### src/rtl/byte_serial_add_ctrl.sv
// Byte-serial wide add/subtract sequencer driving a shared external 8-bit adder slice.
// Operands are processed LSB byte first, one byte per clock, with the carry held between bytes.
module byte_serial_add_ctrl #(
  parameter int NUM_BYTES = 4,
  localparam int W = 8 * NUM_BYTES
) (
  input  logic         clk,
  input  logic         rst_n,
  input  logic         in_valid,
  output logic         in_ready,
  input  logic [W-1:0] in_a,
  input  logic [W-1:0] in_b,
  input  logic         in_cin,
  input  logic         in_sub,
  output logic [7:0]   add_a,
  output logic [7:0]   add_b,
  output logic         add_cin,
  input  logic [7:0]   add_s,
  input  logic         add_cout,
  output logic         out_valid,
  input  logic         out_ready,
  output logic [W-1:0] out_sum,
  output logic         out_cout,
  output logic         out_ovf,
  output logic         busy
);

  localparam int IDX_W = $clog2(NUM_BYTES);
  localparam logic [IDX_W-1:0] LAST_IDX = IDX_W'(NUM_BYTES - 1);

  typedef enum logic [1:0] {
    IDLE = 2'd0,
    ADD  = 2'd1,
    DONE = 2'd2
  } state_t;

  state_t           state_reg;
  logic [IDX_W-1:0] idx_reg;
  logic             carry_reg;
  logic [W-1:0]     a_reg;
  logic [W-1:0]     b_reg;
  logic [W-1:0]     sum_reg;
  logic             cout_reg;
  logic             ovf_reg;

  logic [7:0] a_bytes [NUM_BYTES];
  logic [7:0] b_bytes [NUM_BYTES];

  // Byte views of the latched operands so the slice mux is a plain array select.
  for (genvar gi = 0; gi < NUM_BYTES; gi++) begin : g_bytes
    assign a_bytes[gi] = a_reg[8*gi +: 8];
    assign b_bytes[gi] = b_reg[8*gi +: 8];
  end

  always_ff @(posedge clk or negedge rst_n) begin
    if (!rst_n) begin
      state_reg <= IDLE;
      idx_reg   <= '0;
      carry_reg <= 1'b0;
      a_reg     <= '0;
      b_reg     <= '0;
      sum_reg   <= '0;
      cout_reg  <= 1'b0;
      ovf_reg   <= 1'b0;
    end else begin
      case (state_reg)
        IDLE: begin
          if (in_valid) begin
            // Subtract is A + ~B + 1; the forced carry completes the two's complement.
            a_reg     <= in_a;
            b_reg     <= in_sub ? ~in_b : in_b;
            carry_reg <= in_sub ? 1'b1 : in_cin;
            idx_reg   <= '0;
            state_reg <= ADD;
          end
        end
        ADD: begin
          sum_reg[8*idx_reg +: 8] <= add_s;
          carry_reg               <= add_cout;
          if (idx_reg == LAST_IDX) begin
            cout_reg  <= add_cout;
            ovf_reg   <= (a_reg[W-1] == b_reg[W-1]) && (add_s[7] != a_reg[W-1]);
            state_reg <= DONE;
          end else begin
            idx_reg <= idx_reg + 1'b1;
          end
        end
        DONE: begin
          if (out_ready) begin
            state_reg <= IDLE;
          end
        end
        default: state_reg <= IDLE;
      endcase
    end
  end

  always_comb begin
    add_a   = 8'd0;
    add_b   = 8'd0;
    add_cin = 1'b0;
    if (state_reg == ADD) begin
      add_a   = a_bytes[idx_reg];
      add_b   = b_bytes[idx_reg];
      add_cin = carry_reg;
    end
  end

  assign in_ready  = (state_reg == IDLE);
  assign out_valid = (state_reg == DONE);
  assign busy      = (state_reg != IDLE);
  assign out_sum   = sum_reg;
  assign out_cout  = cout_reg;
  assign out_ovf   = ovf_reg;

endmodule
### config.mk
export PLATFORM = ihp-sg13g2
export DESIGN_NAME = byte_serial_add_ctrl
export DESIGN_NICKNAME = d
export VERILOG_FILES = /design/src/rtl/byte_serial_add_ctrl.sv
export SDC_FILE = /design/constraint.sdc
export NUM_CORES = 1
export LEC_CHECK = 0
export BUFFER_PORTS_ARGS = -buffer_cell sg13g2_buf_2
export CORE_MARGIN = 20
export CORE_UTILIZATION = 49
export DETAILED_ROUTE_END_ITERATION = 8
export GPL_TIMING_DRIVEN = 0
export PLACE_DENSITY = 0.79
export SETUP_SLACK_MARGIN = 0.1
export SYNTH_ARGS = -nofsm -noshare
export SYNTH_HDL_FRONTEND = slang
export SYNTH_SLANG_ARGS = --single-unit
### constraint.sdc
create_clock -name clk -period 1.1 [get_ports clk]
set_clock_uncertainty 0.15 [all_clocks]
set_input_delay 0.22 -clock clk [delete_from_list [all_inputs] [get_ports clk]]
set_output_delay 0.22 -clock clk [all_outputs]
set_load 0.03 [all_outputs]
**Word-level counts from Yosys, hierarchy flattened**

Cells that the tools add are included.

- Add/subtract/negate cells: 2
- Order comparisons: 1
- Equality and inequality tests: 9
- Shifts and indexed selects: 2
- Muxes and demuxes: 21
- Bitwise logic cells: 2
- Reductions and logical operators: 9

Operator list:

| operator | count |
|---|---|
| 2-to-1 mux 8 bit | 6 |
| negator 5 -> 34 bit | 1 |
| variable shift 8 x 34 -> 32 bit, first input constant | 1 |
| variable part select 8 x 34 -> 32 bit | 1 |
| binary-select mux 8 bit (select 2 bit) | 2 |
| bitwise mux 32 bit | 1 |
| 2-to-1 mux 32 bit | 1 |
| inverter 32 bit | 1 |
| 2-to-1 mux 2 bit | 5 |
| != test 2 bit, second input constant | 3 |
| case mux 2 bit (3 select lines) | 1 |
| AND reduction 2 bit | 3 |
| AND reduction 3 bit | 2 |
| equality test 2 bit, second input constant | 2 |
| case mux 2 bit (2 select lines) | 1 |
| nonzero test 2 bit | 2 |
| greater-or-equal comparator 3 bit, second input constant | 1 |
| 2-to-1 mux 1 bit | 3 |
| inverter 2 -> 3 bit | 1 |
| adder 2 x 1 -> 2 bit, second input constant | 1 |
| equality test 2 x 1 -> 1 bit, second input constant | 1 |
| zero test 2 bit | 1 |
| != test 2 x 1 -> 1 bit, second input constant | 1 |
| case mux 1 bit (2 select lines) | 1 |
| other kinds (3) | 3 |

- Bits in registers: 103
- Bits of input ports: 79
- Logic and storage cells: 54

**Longest topological paths before layout**

Gate-level depths: netlist of the first run.

- Word-level depth: 5
- Mapped depth: 7
- Depth with buffers taken out: 3

**Worst setup path after synthesis of the first run**

OpenSTA, ideal clock, no wires.

- Kind: register -> register
- From: register state_reg[0]
- To: register b_reg[0]
- Library setup time: 122 ps
- Arrival: 923 ps
- Data required time: 828 ps
- Setup slack: -95 ps
- Stages on the path, launching flop included: 8
- Buffers on the path: 4
- Clock period less this slack: 1195 ps
- Cell sequence: dfrbpq_1 buf_8 nor2_2 and2_1 buf_8 buf_16 buf_16 mux2_1

- Cells in the longest elaborated chain, start to end: 2

Ends and longest elaborated chain:

| what | line | RTL |
|---|---|---|
| start: declaration | 37 | `state_t state_reg;` |
| start signal: assignment | 57 | `state_reg <= IDLE;` |
| start signal: assignment | 74 | `state_reg <= ADD;` |
| start signal: assignment | 83 | `state_reg <= DONE;` |
| zero test 2 bit | n/a |  |
| via in_ready | 10 | `output logic in_ready,` |
| AND reduction 2 bit (no source line) | n/a |  |
| end signal: assignment | 71 | `b_reg <= in_sub ? ~in_b : in_b;` |
| end: declaration | 41 | `logic [W-1:0] b_reg;` |

The timed path passes the listed nets, and every way through them passes these cells.
A chain may end at the register's enable or synchronous reset.

**Worst setup path in the final report of the first run**

- From: register state_reg[0]
- To: output add_a[2]

- Cells in the longest elaborated chain, start to end: 2

Ends and longest elaborated chain:

| what | line | RTL |
|---|---|---|
| equality test 2 x 1 -> 1 bit | 102 | `if (state_reg == ADD) begin` |
| 2-to-1 mux 8 bit | 102 |  |
| end: declaration | 15 | `output logic [7:0] add_a,` |

Every way passes these cells.

==> qor.yml, run 1 <==
run_status:
  result_of_the_run: "finished with violations"
  violated_checks: "max-fanout violations, negative setup slack"
hold_path:
  whs_path_depth: 3
  hold_path.class: "in2reg"
synthesis:
  synth_cell_type_count: 24
  total_nets_after_synthesis: 398
  netlist_area_sq_mm: 0.00884
  synth_top_area_share_pct: 57.1
  ys_warnings: 1
  synth_top_cells_by_area: "sg13g2_dfrbpq_1 (57%), sg13g2_mux2_1 (20%), sg13g2_mux4_1 (6.9%)"
  postSynthAreaPerCell_sq_um: 27.7
  synth.largest_area_cell: "sg13g2_dfrbpq_1"
  synthCells: 319
  yosysSeqAreaShare_pct: 57.1
  synth.ff_latch_count: 103
timing:
  setup_ws_ns: -0.517
  hold-worst-slack_ns: 0.0350
  setup_viol: 123
  pins_over_their_slew_limit: 0
  maxSlewHeadroom_pct: 87.9
  actual_slew_at_the_worst_max_slew_pin_ns: 0.304
  clock_period_minus_worst_slack_ns: 1.62
  report.final.hold_viol_count: 0
  number_of_max_fanout_violations_in_the_final_report: 1
  setup-tns-final_ns: -36.04
  timing.final.crit_share_pct: 147
  rsz_0062_raised_after_global_routing: "true"
  achievable-frequency_mhz: 619
drt:
  postRouteWirelength_microns: 22900
  detail-route-antenna-nets: 0
  num_vias: 3759
  drc_errors: 0
  wire_per_inst_microns: 35.4
  first_pass_iters: 4
  drt_iter0_markers: 164
  drt-vias-per-instance: 5.81
die:
  num_rows: 34
  full_die_area_sq_mm: 0.0304
  well_tap_count: 0
  die_x_microns: 174
  start_util_pct: 51.4
  die_h_microns: 174
  io_pins: 133
  core_region_area_sq_mm: 0.0172
clock_network:
  path_clk_slew_ns: 0.04
  cts_buffer_depth: 2
  tritoncts: "built"
  worstSkewPairLatency_ns: 0.34
  clock_sink_count: 103
  cts-htree-levels: 4
  cts-buffers-inserted: 17
  root_buffer: "sg13g2_buf_4"
power:
  p_sw_mw: 5.52
  cellInternalPower_mw: 15.7
  power.density_cell_area_mw_per_mm2: 1500
  leakagePower_nw: 391
  seqPwrFrac_pct: 40.5
  p_sw_share_pct: 26.0
  power.share.combinational_pct: 49.7
  clockPowerShare_pct: 9.7
  ir_drop_mv: 13.1
cells_and_area:
  nNetsFinal: 719
  layout.filler_cells: 497
  antenna_cells_inserted: 0
  post_route_cells_drive_above_1_share_pct: 40.6
  postLayoutCellArea_sq_mm: 0.0141
  area_growth_syn_to_layout_pct: 60.0
  final_core_util_pct: 82.2
global_route:
  wire_length_of_the_first_global_routing_pass_microns: 32800
  vias_in_the_first_global_route: 4022
  grt_max_degree: 17
  grt_remaining_overflow: 0
  grt_antenna_before_repair: 0
  global_route.usage.total_pct: 9.87
place:
  detailed_place.area_sq_mm: 0.0104
  dp_hpwl_microns: 14300
  routabilityCongestion: 0.573
  buffer_ports.inserted: 131
setup_path:
  timing.critical_path.from: "state_reg[0]$_DFFE_PN0P_"
  worstSetupStartpointType: "flip-flop"
  critical_path_required_ns: 0.73
  setup.worst_path.end: "add_a[2]"
  timing.critical_path.to_type: "output pin"
  worst-r2r-cell-count: 11
  worstPathArrival_ns: 1.25
  critical_path_class: "reg2out"
  cp_slowest_cell: "sg13g2_dfrbpq_1"
  crit_path_cell_trace: "buf_8, nor2b_2, buf_8, buf_16, buf_16, buf_16, and2_2, buf_8"
  timing.rr.start: "state_reg[0]$_DFFE_PN0P_"
  critical_path.max_stage_delay_ns: 0.20
  critical_path_peak_fanout: 8
  r2r_setup_slack_ns: -0.34
  critical_path.reg2reg.endpoint: "a_reg[27]$_DFFE_PN0P_"
job:
  drv.max_cap_violation_count: 0
-- repair_timing --
action	CTS	global route
hold endpoints to repair	99	0
cloned	0	0
endpoints found under the setup margin	172	166
resized for setup	215	20
pin swaps	7	3
hold buffers	76	0
setup buffers	43	18
-- synth_stat cells --
cell type	number
sg13g2_dfrbpq_1	103
sg13g2_mux2_1	99
sg13g2_xor2_1	32
sg13g2_and2_1	17
sg13g2_mux4_1	16
sg13g2_buf_8	8
sg13g2_nand2b_1	6
sg13g2_buf_16	5
sg13g2_buf_2	5
sg13g2_buf_1	4
sg13g2_inv_1	4
sg13g2_o21ai_1	4
sg13g2_a22oi_1	2
sg13g2_buf_4	2
sg13g2_nor3_1	2
sg13g2_or2_1	2
sg13g2_a21oi_1	1
sg13g2_and3_1	1
sg13g2_nand3_1	1
sg13g2_nand3b_1	1
sg13g2_nor2_1	1
sg13g2_nor2_2	1
sg13g2_nor2b_1	1
sg13g2_nor2b_2	1
-- layout make-up --
type                            instances  area (sq um)  area share, %
Sequential cell                       103          5110           36.1
Timing Repair Buffer                  302          4600           32.5
Inverter                                4          23.6          0.167
Multi-Input combinational cell        188          3310           23.4
Clock inverter                          9          49.0          0.346
Buffer                                 24           668           4.72
Clock buffer                           17           392           2.77
-- per-stage QoR --
stage	power (mW)	instances	worst slack, ns
floorplan	13.2	319	-0.0952
global placement	14.9	450	-0.750
detailed placement	15.3	484	-0.813
CTS	20.6	629	-0.509
global route	22.0	647	-0.588
finish	21.3	647	-0.517
-- routing by layer --
| layer | routed length [microns] | vias to the layer above | share of wire [%] | GRT usage, % |
|---|---|---|---|---|
| Metal2 | 13300 | 1792 | 58 | 27.0 |
| Metal5 | 0 | - | 0 | 0 |
| Metal3 | 8980 | 86 | 39 | 13.8 |
| Metal1 | - | 1881 | - | - |
| Metal4 | 622 | 0 | 2.7 | 0.236 |
-- power by group through the flow --
stage | clock [mW] | sequential [mW] | combinational, mW
after floorplan | 0 | 8.73 | 4.49
after global routing | 2.21 | 8.74 | 11.0
after global placement | 0 | 8.33 | 6.61
after detailed placement | 0 | 8.38 | 6.90
final | 2.07 | 8.62 | 10.6
after CTS | 2.07 | 8.55 | 9.96
-- cells in the final DEF, fill, tap and decap left out, drive strengths merged --
master and instances:
nand2b 6, mux2 99, buf 267, a21oi 1, inv 13, dfrbpq 103, nand3b 1, nor2b 2
or2 2, mux4 16, a22oi 2, and3 1, xor2 32, nand3 1, nor2 2, dlygate4sd3 76
nor3 2, o21ai 4, and2 17
-- logic make-up (layout without fill, tap and decap cells) --
family | after synthesis | in the layout | share of synthesized area [%]
AND/OR/NAND/NOR | 34 | 34 | 3.61
buffers and inverters | 28 | 356 | 6.11
flip-flops | 103 | 103 | 57.1
XOR/XNOR | 32 | 32 | 5.25
AO/OA/AOI/OAI | 7 | 7 | 0.758
multiplexers | 115 | 115 | 27.2
-- worst max-delay path, delay by kind of cell, from the launching register on --
kind | cells | cell delay (ns)
and+or+nand+nor | 2 | 0.23
DFF | 1 | 0.20
buffers and inverters | 6 | 0.48
-- worst min path at each step --
stage	startpoint	end	slack, ns
after global routing	in_valid	idx_reg[0]$_DFFE_PN0P_	0.03
after detailed placement	carry_reg$_DFFE_PN0P_	carry_reg$_DFFE_PN0P_	0.14
final	in_valid	idx_reg[0]$_DFFE_PN0P_	0.03
after global placement	carry_reg$_DFFE_PN0P_	carry_reg$_DFFE_PN0P_	0.13
after floorplan	carry_reg$_DFFE_PN0P_	carry_reg$_DFFE_PN0P_	0.12
after CTS	in_valid	idx_reg[0]$_DFFE_PN0P_	0.006
Note: power is estimated with default switching activity, not from simulation.
==> run 2, diff against run 1 <==
- CTS_BUF_LIST: not set -> sg13g2_buf_16
==> run 2 against run 1 <==
Net effect:
- the run still ends with max-fanout violations, negative setup slack unresolved
- first-iteration DRC count is 22% lower
- die area did not move
- cell count down 17%
- largest cell class is now registers
- via count shrank 15%
==> qor.yml, run 2 (same netlist as run 1, synthesis figures left out) <==
run_status:
  result_of_the_run: "finished with violations"  # unchanged
  violated_checks: "max-fanout violations, negative setup slack"  # unchanged
global_route:
  grt_antenna_before_repair: 0  # unchanged
  wire_length_of_the_first_global_routing_pass_microns: 29000  # was 32,800 microns
  grtUsagemetal4_pct: 0.0737  # was 0.236%
  global_route.usage.total_pct: 8.65  # was 9.87%
  grt_remaining_overflow: 0  # unchanged
  vias_in_the_first_global_route: 3580  # was 4,022
  grt_max_degree: 17  # unchanged
  use_metal3_pct: 13.6  # was 13.8%
  metal2_routing_resource_usage_after_global_routing_pct: 21.8  # was 27.0%
  globalRoute.busiestLayer: "Metal2"  # unchanged
timing:
  pins_over_their_slew_limit: 0  # unchanged
  setup-tns-final_ns: -27.59  # was -36.04 ns
  setup_viol: 122  # was 123
  actual_slew_at_the_worst_max_slew_pin_ns: 0.311  # was 0.304 ns
  hold-worst-slack_ns: 0.0481  # was 0.0350 ns
  setup_ws_ns: -0.361  # was -0.517 ns
  report.final.hold_viol_count: 0  # unchanged
  timing.final.crit_share_pct: 133  # was 147%
  rsz_0062_raised_after_global_routing: "true"  # unchanged
  maxSlewHeadroom_pct: 87.6  # was 87.9%
  achievable-frequency_mhz: 684  # was 619 MHz
  clock_period_minus_worst_slack_ns: 1.46  # was 1.62 ns
  number_of_max_fanout_violations_in_the_final_report: 1  # unchanged
job:
  drv.max_cap_violation_count: 0  # unchanged
die:
  start_util_pct: 51.4  # unchanged
  die_h_microns: 174  # unchanged
  well_tap_count: 0  # unchanged
  full_die_area_sq_mm: 0.0304  # unchanged
  core_region_area_sq_mm: 0.0172  # unchanged
  io_pins: 133  # unchanged
  die_x_microns: 174  # unchanged
  num_rows: 34  # unchanged
setup_path:
  crit_path_cell_trace: "buf_8, nor2b_2, buf_8, buf_16, buf_16, buf_16, and2_2, buf_8"  # unchanged
  cp_slowest_cell: "sg13g2_dfrbpq_1"  # unchanged
  worstPathArrival_ns: 1.09  # was 1.25 ns
  path_buf_inv: 6  # unchanged
  timing.critical_path.to_type: "output pin"  # unchanged
  critical_path.max_stage_delay_ns: 0.19  # was 0.20 ns
  critical_path_required_ns: 0.73  # about the same
  critical_path_class: "reg2out"  # unchanged
  timing.critical_path.max_delay_family: "buffers and inverters"  # unchanged
  critical_path_peak_fanout: 8  # unchanged
  worstSetupStartpointType: "flip-flop"  # unchanged
place:
  buffer_ports.inserted: 131  # unchanged
  dp_hpwl_microns: 14300  # unchanged
  routabilityCongestion: 0.573  # unchanged
power:
  power.share.combinational_pct: 44.0  # was 49.7%
  ir_drop_mv: 10.8  # was 13.1 mV
  clockPowerShare_pct: 16.1  # was 9.7%
  cellInternalPower_mw: 15.7  # about the same
  seqPwrFrac_pct: 40.0  # was 40.5%
  leakagePower_nw: 447  # was 391 nW
  power.density_cell_area_mw_per_mm2: 1670  # was 1500 mW/mm^2
  p_sw_share_pct: 25.0  # was 26.0%
  p_sw_mw: 5.23  # was 5.52 mW
clock_network:
  cts_buffer_depth: 2  # unchanged
  cts-htree-levels: 4  # unchanged
  tritoncts: "built"  # unchanged
  clock_sink_count: 103  # unchanged
  root_buffer: "sg13g2_buf_16"  # was sg13g2_buf_4
  worstSkewPairLatency_ns: 0.21  # was 0.34 ns
  cts-buffers-inserted: 17  # unchanged
  cts.hold.buffers_added: 0  # was 76
  path_clk_slew_ns: 0.03  # was 0.04 ns
drt:
  num_vias: 3177  # was 3,759
  detail-route-antenna-nets: 0  # unchanged
  wire_per_inst_microns: 36.2  # was 35.4 microns
  drc_errors: 0  # unchanged
  drt_iter0_markers: 128  # was 164
  postRouteWirelength_microns: 19400  # was 22,900 microns
  first_pass_iters: 6  # was 4
  drt-vias-per-instance: 5.93  # was 5.81
cells_and_area:
  nNetsFinal: 608  # was 719
  layout.filler_cells: 637  # was 497
  area_growth_syn_to_layout_pct: 41.8  # was 60.0%
  most_common_cell_after_layout_fill_and_taps_aside: "sg13g2_buf_2"  # was sg13g2_mux2_1
  antenna_cells_inserted: 0  # unchanged
  post_route_cells_drive_above_1_share_pct: 42.5  # was 40.6%
  commonest_cells_after_routing_fill_and_taps_aside: "sg13g2_buf_2 (124), sg13g2_dfrbpq_1 (103), sg13g2_mux2_1 (99), sg13g2_buf_16 (43), sg13g2_buf_8 (33)"  # was sg13g2_mux2_1 (99), sg13g2_buf_8 (92), sg13g2_buf_2 (89), sg13g2_dlygate4sd3_1 (76), sg13g2_dfrbpq_1 (68)
hold_path:
  hold_path.class: "in2reg"  # unchanged
==> run 2: changes by cell type in the layout (fill, tap and decap cells not counted), moves of 2 or more <==
cell	before	now
sg13g2_buf_16	21	43
sg13g2_buf_2	89	124
sg13g2_dlygate4sd3_1	76	0
sg13g2_dfrbpq_1	68	103
sg13g2_dfrbpq_2	35	0
sg13g2_buf_4	2	4
sg13g2_buf_1	63	28
sg13g2_buf_8	92	33
==> run 2: power groups by stage <==
stage	sequential, mW	combinational (mW)	clock, mW
final	8.36	9.19	3.36
after global routing	8.50	9.63	3.51
after global placement	8.33	6.61	0
after CTS	8.36	8.98	3.38
after floorplan	8.73	4.49	0
after detailed placement	8.38	6.90	0
==> run 2: final timing paths <==
kind                                           from                       to  slack [ns]  cells past startpoint
setup / recovery           state_reg[0]$_DFFE_PN0P_                 add_b[5]       -0.36                      8
hold / removal                              in_a[6]     a_reg[6]$_DFFE_PN0P_        0.05                      2
setup reg to reg           state_reg[0]$_DFFE_PN0P_     b_reg[1]$_DFFE_PN0P_       -0.31                     11
hold reg to reg               carry_reg$_DFFE_PN0P_    carry_reg$_DFFE_PN0P_        0.14                      2
max in group asynchronous                     rst_n  out_sum[31]$_DFFE_PN0P_        0.16                      3
min in group asynchronous                     rst_n      out_ovf$_DFFE_PN0P_        0.22                      2
==> run 2: layout make-up <==
type | instances | area (sq um) | area share [%]
Inverter | 4 | 23.6 | 0.188
Sequential cell | 103 | 5050 | 40.2
Timing Repair Buffer | 191 | 2630 | 21.0
Clock inverter | 9 | 49.0 | 0.391
Clock buffer | 17 | 771 | 6.15
Buffer | 24 | 711 | 5.67
Multi-Input combinational cell | 188 | 3310 | 26.4
==> run 2: through the flow <==
step / instance area (sq um) / total power, mW / utilization (%) / cells / worst slack, ns
CTS: 12400 / 20.7 / 72.2 / 530 / -0.381
detailed placement: 10400 / 15.3 / 60.6 / 484 / -0.813
global route: 12500 / 21.6 / 72.9 / 536 / -0.419
floorplan: 8990 / 13.2 / - / 319 / -0.0952
finish: 12500 / 20.9 / 72.9 / 536 / -0.361
global placement: 10200 / 14.9 / 59.2 / 450 / -0.750
==> run 2: layer usage <==
metal,vias up,wire length (microns)
Metal3,22,8540
Metal1,1662,-
Metal5,-,0
Metal2,1493,10700
Metal4,0,119
==> run 2: what timing repair did <==
action / in CTS / in global routing
endpoints found under the hold margin: 0 / 0
endpoints found under the setup margin: 182 / 131
setup buffers: 21 / 6
gates resized for setup: 121 / 12
pin swaps: 5 / 10
==> run 3, diff against run 2 <==
- ABC_AREA: not set -> 1
- BUFFER_PORTS_ARGS: -buffer_cell sg13g2_buf_2 -> not set
- CORE_UTILIZATION: 49 -> 56
- DONT_BUFFER_PORTS: not set -> 1
- PLACE_DENSITY: 0.79 -> 0.78
==> run 3 against run 2 <==
Net effect:
- synthesized cell count is 82% higher
- core utilization is 18 points higher
- wire length is 71% higher
- the run ends with negative hold slack, max-fanout violations, negative setup slack unresolved
- critical path type unchanged
- hold slack worse by 0.095 ns
- flip-flop and latch count stayed put
- worst setup slack worse by 0.13 ns
- largest power group unchanged
- sequential share of layout area is 5.7 points lower
- non-clock buffer count is 32 lower
- fmax is 8.5% lower
- power is 12% higher
==> qor.yml, run 3 <==
run_status:
  result_of_the_run: "finished with violations"  # unchanged
  violated_checks: "negative hold slack, max-fanout violations, negative setup slack"  # was max-fanout violations, negative setup slack
synthesis:
  synth_most_common_cell: "sg13g2_nand2_1"  # was sg13g2_dfrbpq_1
  synth-xor-area-share_pct: 4.99  # was 5.25%
  ys_warnings: 1  # unchanged
  synth_compound_area_share_pct: 9.65  # was 0.758%
  synth.largest_area_cell: "sg13g2_dfrbpq_1"  # unchanged
  synth_top_area_share_pct: 54.2  # was 57.1%
  synth_common_cells: "sg13g2_nand2_1 (151), sg13g2_dfrbpq_1 (103), sg13g2_o21ai_1 (89)"  # was sg13g2_dfrbpq_1 (103), sg13g2_mux2_1 (99), sg13g2_xor2_1 (32)
  synthCells: 579  # was 319
  synth_simple_gate_area_share_pct: 21.9  # was 3.61%
  synth.mux.area_fraction_pct: 0  # was 27.2%
  netlist_area_sq_mm: 0.00931  # was 0.00884 sq mm
  synth_comb_area_leader: "simple AND/OR/NAND/NOR gates"  # was multiplexers
  total_nets_after_synthesis: 658  # was 398
  synth.ff_latch_count: 103  # unchanged
  yosysSeqAreaShare_pct: 54.2  # was 57.1%
  postSynthAreaPerCell_sq_um: 16.1  # was 27.7 sq um
  synth_top_cells_by_area: "sg13g2_dfrbpq_1 (54%), sg13g2_nand2_1 (12%), sg13g2_o21ai_1 (8.7%)"  # was sg13g2_dfrbpq_1 (57%), sg13g2_mux2_1 (20%), sg13g2_mux4_1 (6.9%)
  synth_cell_type_count: 18  # was 24
  ys_dominant_reg_cell: "sg13g2_dfrbpq_1"  # unchanged
clock_network:
  worstSkewPairLatency_ns: 0.23  # was 0.21 ns
  path_clk_slew_ns: 0.03  # about the same
  cts-htree-levels: 4  # unchanged
  tritoncts: "built"  # unchanged
  cts-buffers-inserted: 17  # unchanged
  clock_sink_count: 103  # unchanged
  root_buffer: "sg13g2_buf_16"  # unchanged
  cts_buffer_depth: 2  # unchanged
timing:
  actual_slew_at_the_worst_max_slew_pin_ns: 0.279  # was 0.311 ns
  setup_viol: 121  # was 122
  clock_period_minus_worst_slack_ns: 1.60  # was 1.46 ns
  report.final.hold_viol_count: 100  # was 0
  setup_ws_ns: -0.496  # was -0.361 ns
  pins_over_their_slew_limit: 0  # unchanged
  maxSlewHeadroom_pct: 88.9  # was 87.6%
  number_of_max_fanout_violations_in_the_final_report: 1  # unchanged
  setup-tns-final_ns: -41.55  # was -27.59 ns
  timing.final.crit_share_pct: 145  # was 133%
  rsz_0062_raised_after_global_routing: "true"  # unchanged
  hold-worst-slack_ns: -0.0468  # was 0.0481 ns
  achievable-frequency_mhz: 626  # was 684 MHz
setup_path:
  critical_path_required_ns: 0.73  # about the same
  critical_path_class: "reg2out"  # unchanged
  critical_path_peak_fanout: 5  # was 8
  worstSetupStartpointType: "flip-flop"  # unchanged
  worstPathArrival_ns: 1.23  # was 1.09 ns
  timing.critical_path.to_type: "output pin"  # unchanged
drt:
  first_pass_iters: 5  # was 6
  routedLengthmetal2_microns: 16700  # was 10,700 microns
  num_vias: 5469  # was 3,177
  postRouteWirelength_microns: 33200  # was 19,400 microns
  drc_errors: 0  # unchanged
  wire_per_inst_microns: 43.9  # was 36.2 microns
  route.metal4.wl_microns: 4320  # was 119 microns
  drt-vias-per-instance: 7.24  # was 5.93
  detail-route-antenna-nets: 0  # unchanged
  drt_iter0_markers: 530  # was 128
  metal3_wirelength_from_detailed_routing_microns: 12100  # was 8540 microns
cells_and_area:
  commonest_cells_after_routing_fill_and_taps_aside: "sg13g2_dfrbpq_1 (100), sg13g2_nand2_2 (89), sg13g2_o21ai_1 (89), sg13g2_buf_16 (70), sg13g2_nand2_1 (65)"  # was sg13g2_buf_2 (124), sg13g2_dfrbpq_1 (103), sg13g2_mux2_1 (99), sg13g2_buf_16 (43), sg13g2_buf_8 (33)
  post_route_cells_drive_above_1_share_pct: 36.4  # was 42.5%
  postLayoutCellArea_sq_mm: 0.0146  # was 0.0125 sq mm
  most_common_cell_after_layout_fill_and_taps_aside: "sg13g2_dfrbpq_1"  # was sg13g2_buf_2
  nNetsFinal: 822  # was 608
  area_growth_syn_to_layout_pct: 57.3  # was 41.8%
  antenna_cells_inserted: 0  # unchanged
place:
  buffer_ports.inserted: 0  # was 131
  routabilityCongestion: 0.531  # was 0.573
  detailed_place.area_sq_mm: 0.00998  # was 0.0104 sq mm
  dp_hpwl_microns: 15800  # was 14,300 microns
global_route:
  wire_length_of_the_first_global_routing_pass_microns: 39700  # was 29,000 microns
  vias_in_the_first_global_route: 4860  # was 3,580
  grt_antenna_before_repair: 0  # unchanged
  global_route.usage.total_pct: 12.9  # was 8.65%
  grt_max_degree: 104  # was 17
  grt_remaining_overflow: 0  # unchanged
die:
  die_x_microns: 169  # was 174 microns
  num_rows: 33  # was 34
  well_tap_count: 0  # unchanged
  start_util_pct: 58.0  # was 51.4%
  full_die_area_sq_mm: 0.0285  # was 0.0304 sq mm
  io_pins: 133  # unchanged
  core_region_area_sq_mm: 0.0160  # was 0.0172 sq mm
  die_h_microns: 169  # was 174 microns
power:
  ir_drop_mv: 36.0  # was 10.8 mV
  power.density_cell_area_mw_per_mm2: 1600  # was 1670 mW/mm^2
  leakagePower_nw: 312  # was 447 nW
job:
  drv.max_cap_violation_count: 0  # unchanged
hold_path:
  hold_path.class: "in2async"  # was in2reg
[run 3: changes by cell type in the layout (fill, tap and decap cells not counted), sizes merged, moves of 9 or more]
| cell | delta |
|---|---|
| mux4 | -16 |
| a21oi | +9 |
| xor2 | -32 |
| dlygate4sd3 | +57 |
| inv | +48 |
| nand2 | +154 |
| xnor2 | +32 |
| mux2 | -99 |
| nor2 | +34 |
| nor2b | +15 |
| o21ai | +85 |
| nand3 | +50 |
| and2 | -17 |
| buf | -89 |
[run 3: metal layers]
metal	track usage [%]	vias to the layer above	part of all wire [%]
Metal5	0	-	0.10
Metal1	-	2277	-
Metal2	36.0	2671	50
Metal4	1.25	4	13
Metal3	16.7	517	37
[run 3: worst max-delay path: stages, from the launching register on]
cell and delay [ns]:
sg13g2_dfrbpq_2 0.20, sg13g2_buf_16 0.08, sg13g2_buf_16 0.08, sg13g2_inv_8 0.03, sg13g2_buf_16 0.07, sg13g2_buf_8 0.07, sg13g2_buf_8 0.07, sg13g2_nand3_1 0.13
sg13g2_nand2_2 0.07, sg13g2_nor2_2 0.05, sg13g2_nor2b_2 0.16
[run 3: logic make-up after synthesis]
family / after synthesis
buf+inv: 85
compound gates: 99
simple gates: 260
xor+xnor: 32
flops: 103
[run 3: path summary, 6_finish.rpt]
path | to | startpoint | slack [ns] | cells after the start
max in group asynchronous | b_reg[2]$_DFFE_PN0P_ | rst_n | 0.44 | 1
setup / recovery | add_b[4] | idx_reg[0]$_DFFE_PN0P_ | -0.50 | 10
hold reg to reg | b_reg[15]$_DFFE_PN0P_ | b_reg[15]$_DFFE_PN0P_ | 0.14 | 2
min in group clk | out_sum[26]$_DFFE_PN0P_ | add_s[2] | 0.02 | 2
hold / removal | b_reg[23]$_DFFE_PN0P_ | rst_n | -0.05 | 0
setup reg to reg | a_reg[24]$_DFFE_PN0P_ | state_reg[0]$_DFFE_PN0P_ | -0.48 | 10
[run 3: layout make-up]
type	count	area [sq um]
timing repair buffer	145	3290
fill	305	1410
sequential	103	5050
clock buffer	17	771
buffer	38	1240
clock inverter	14	76.2
multi-input combinational	391	3900
inverter	47	299
[run 3: what timing repair did]
item                                    CTS  global route
hold endpoints to repair                 52             8
pin swaps                                29            37
gates resized for setup                 210           116
hold buffers                             52             5
setup buffers                            27            24
endpoints found under the setup margin  122           123
[run 3: per-stage QoR]
stage               instances  setup WS [ns]  util, %  hold WS [ns]  total power [mW]
CTS                       724         -0.396     83.8      0.000674              20.5
floorplan                 579         0.0242        -         0.116              12.7
global route              755         -0.567     91.2       -0.0853              24.0
finish                    755         -0.496     91.2       -0.0468              23.4
global placement          579         -0.101     60.6         0.127              13.8
detailed placement        614         -0.720     62.2         0.131              14.3
[run 3: where the power goes]
group          total, mW  internal [mW]  switching [mW]
logic               10.8           5.85            4.96
registers           9.09           7.56            1.53
clock network       3.52           2.27            1.25
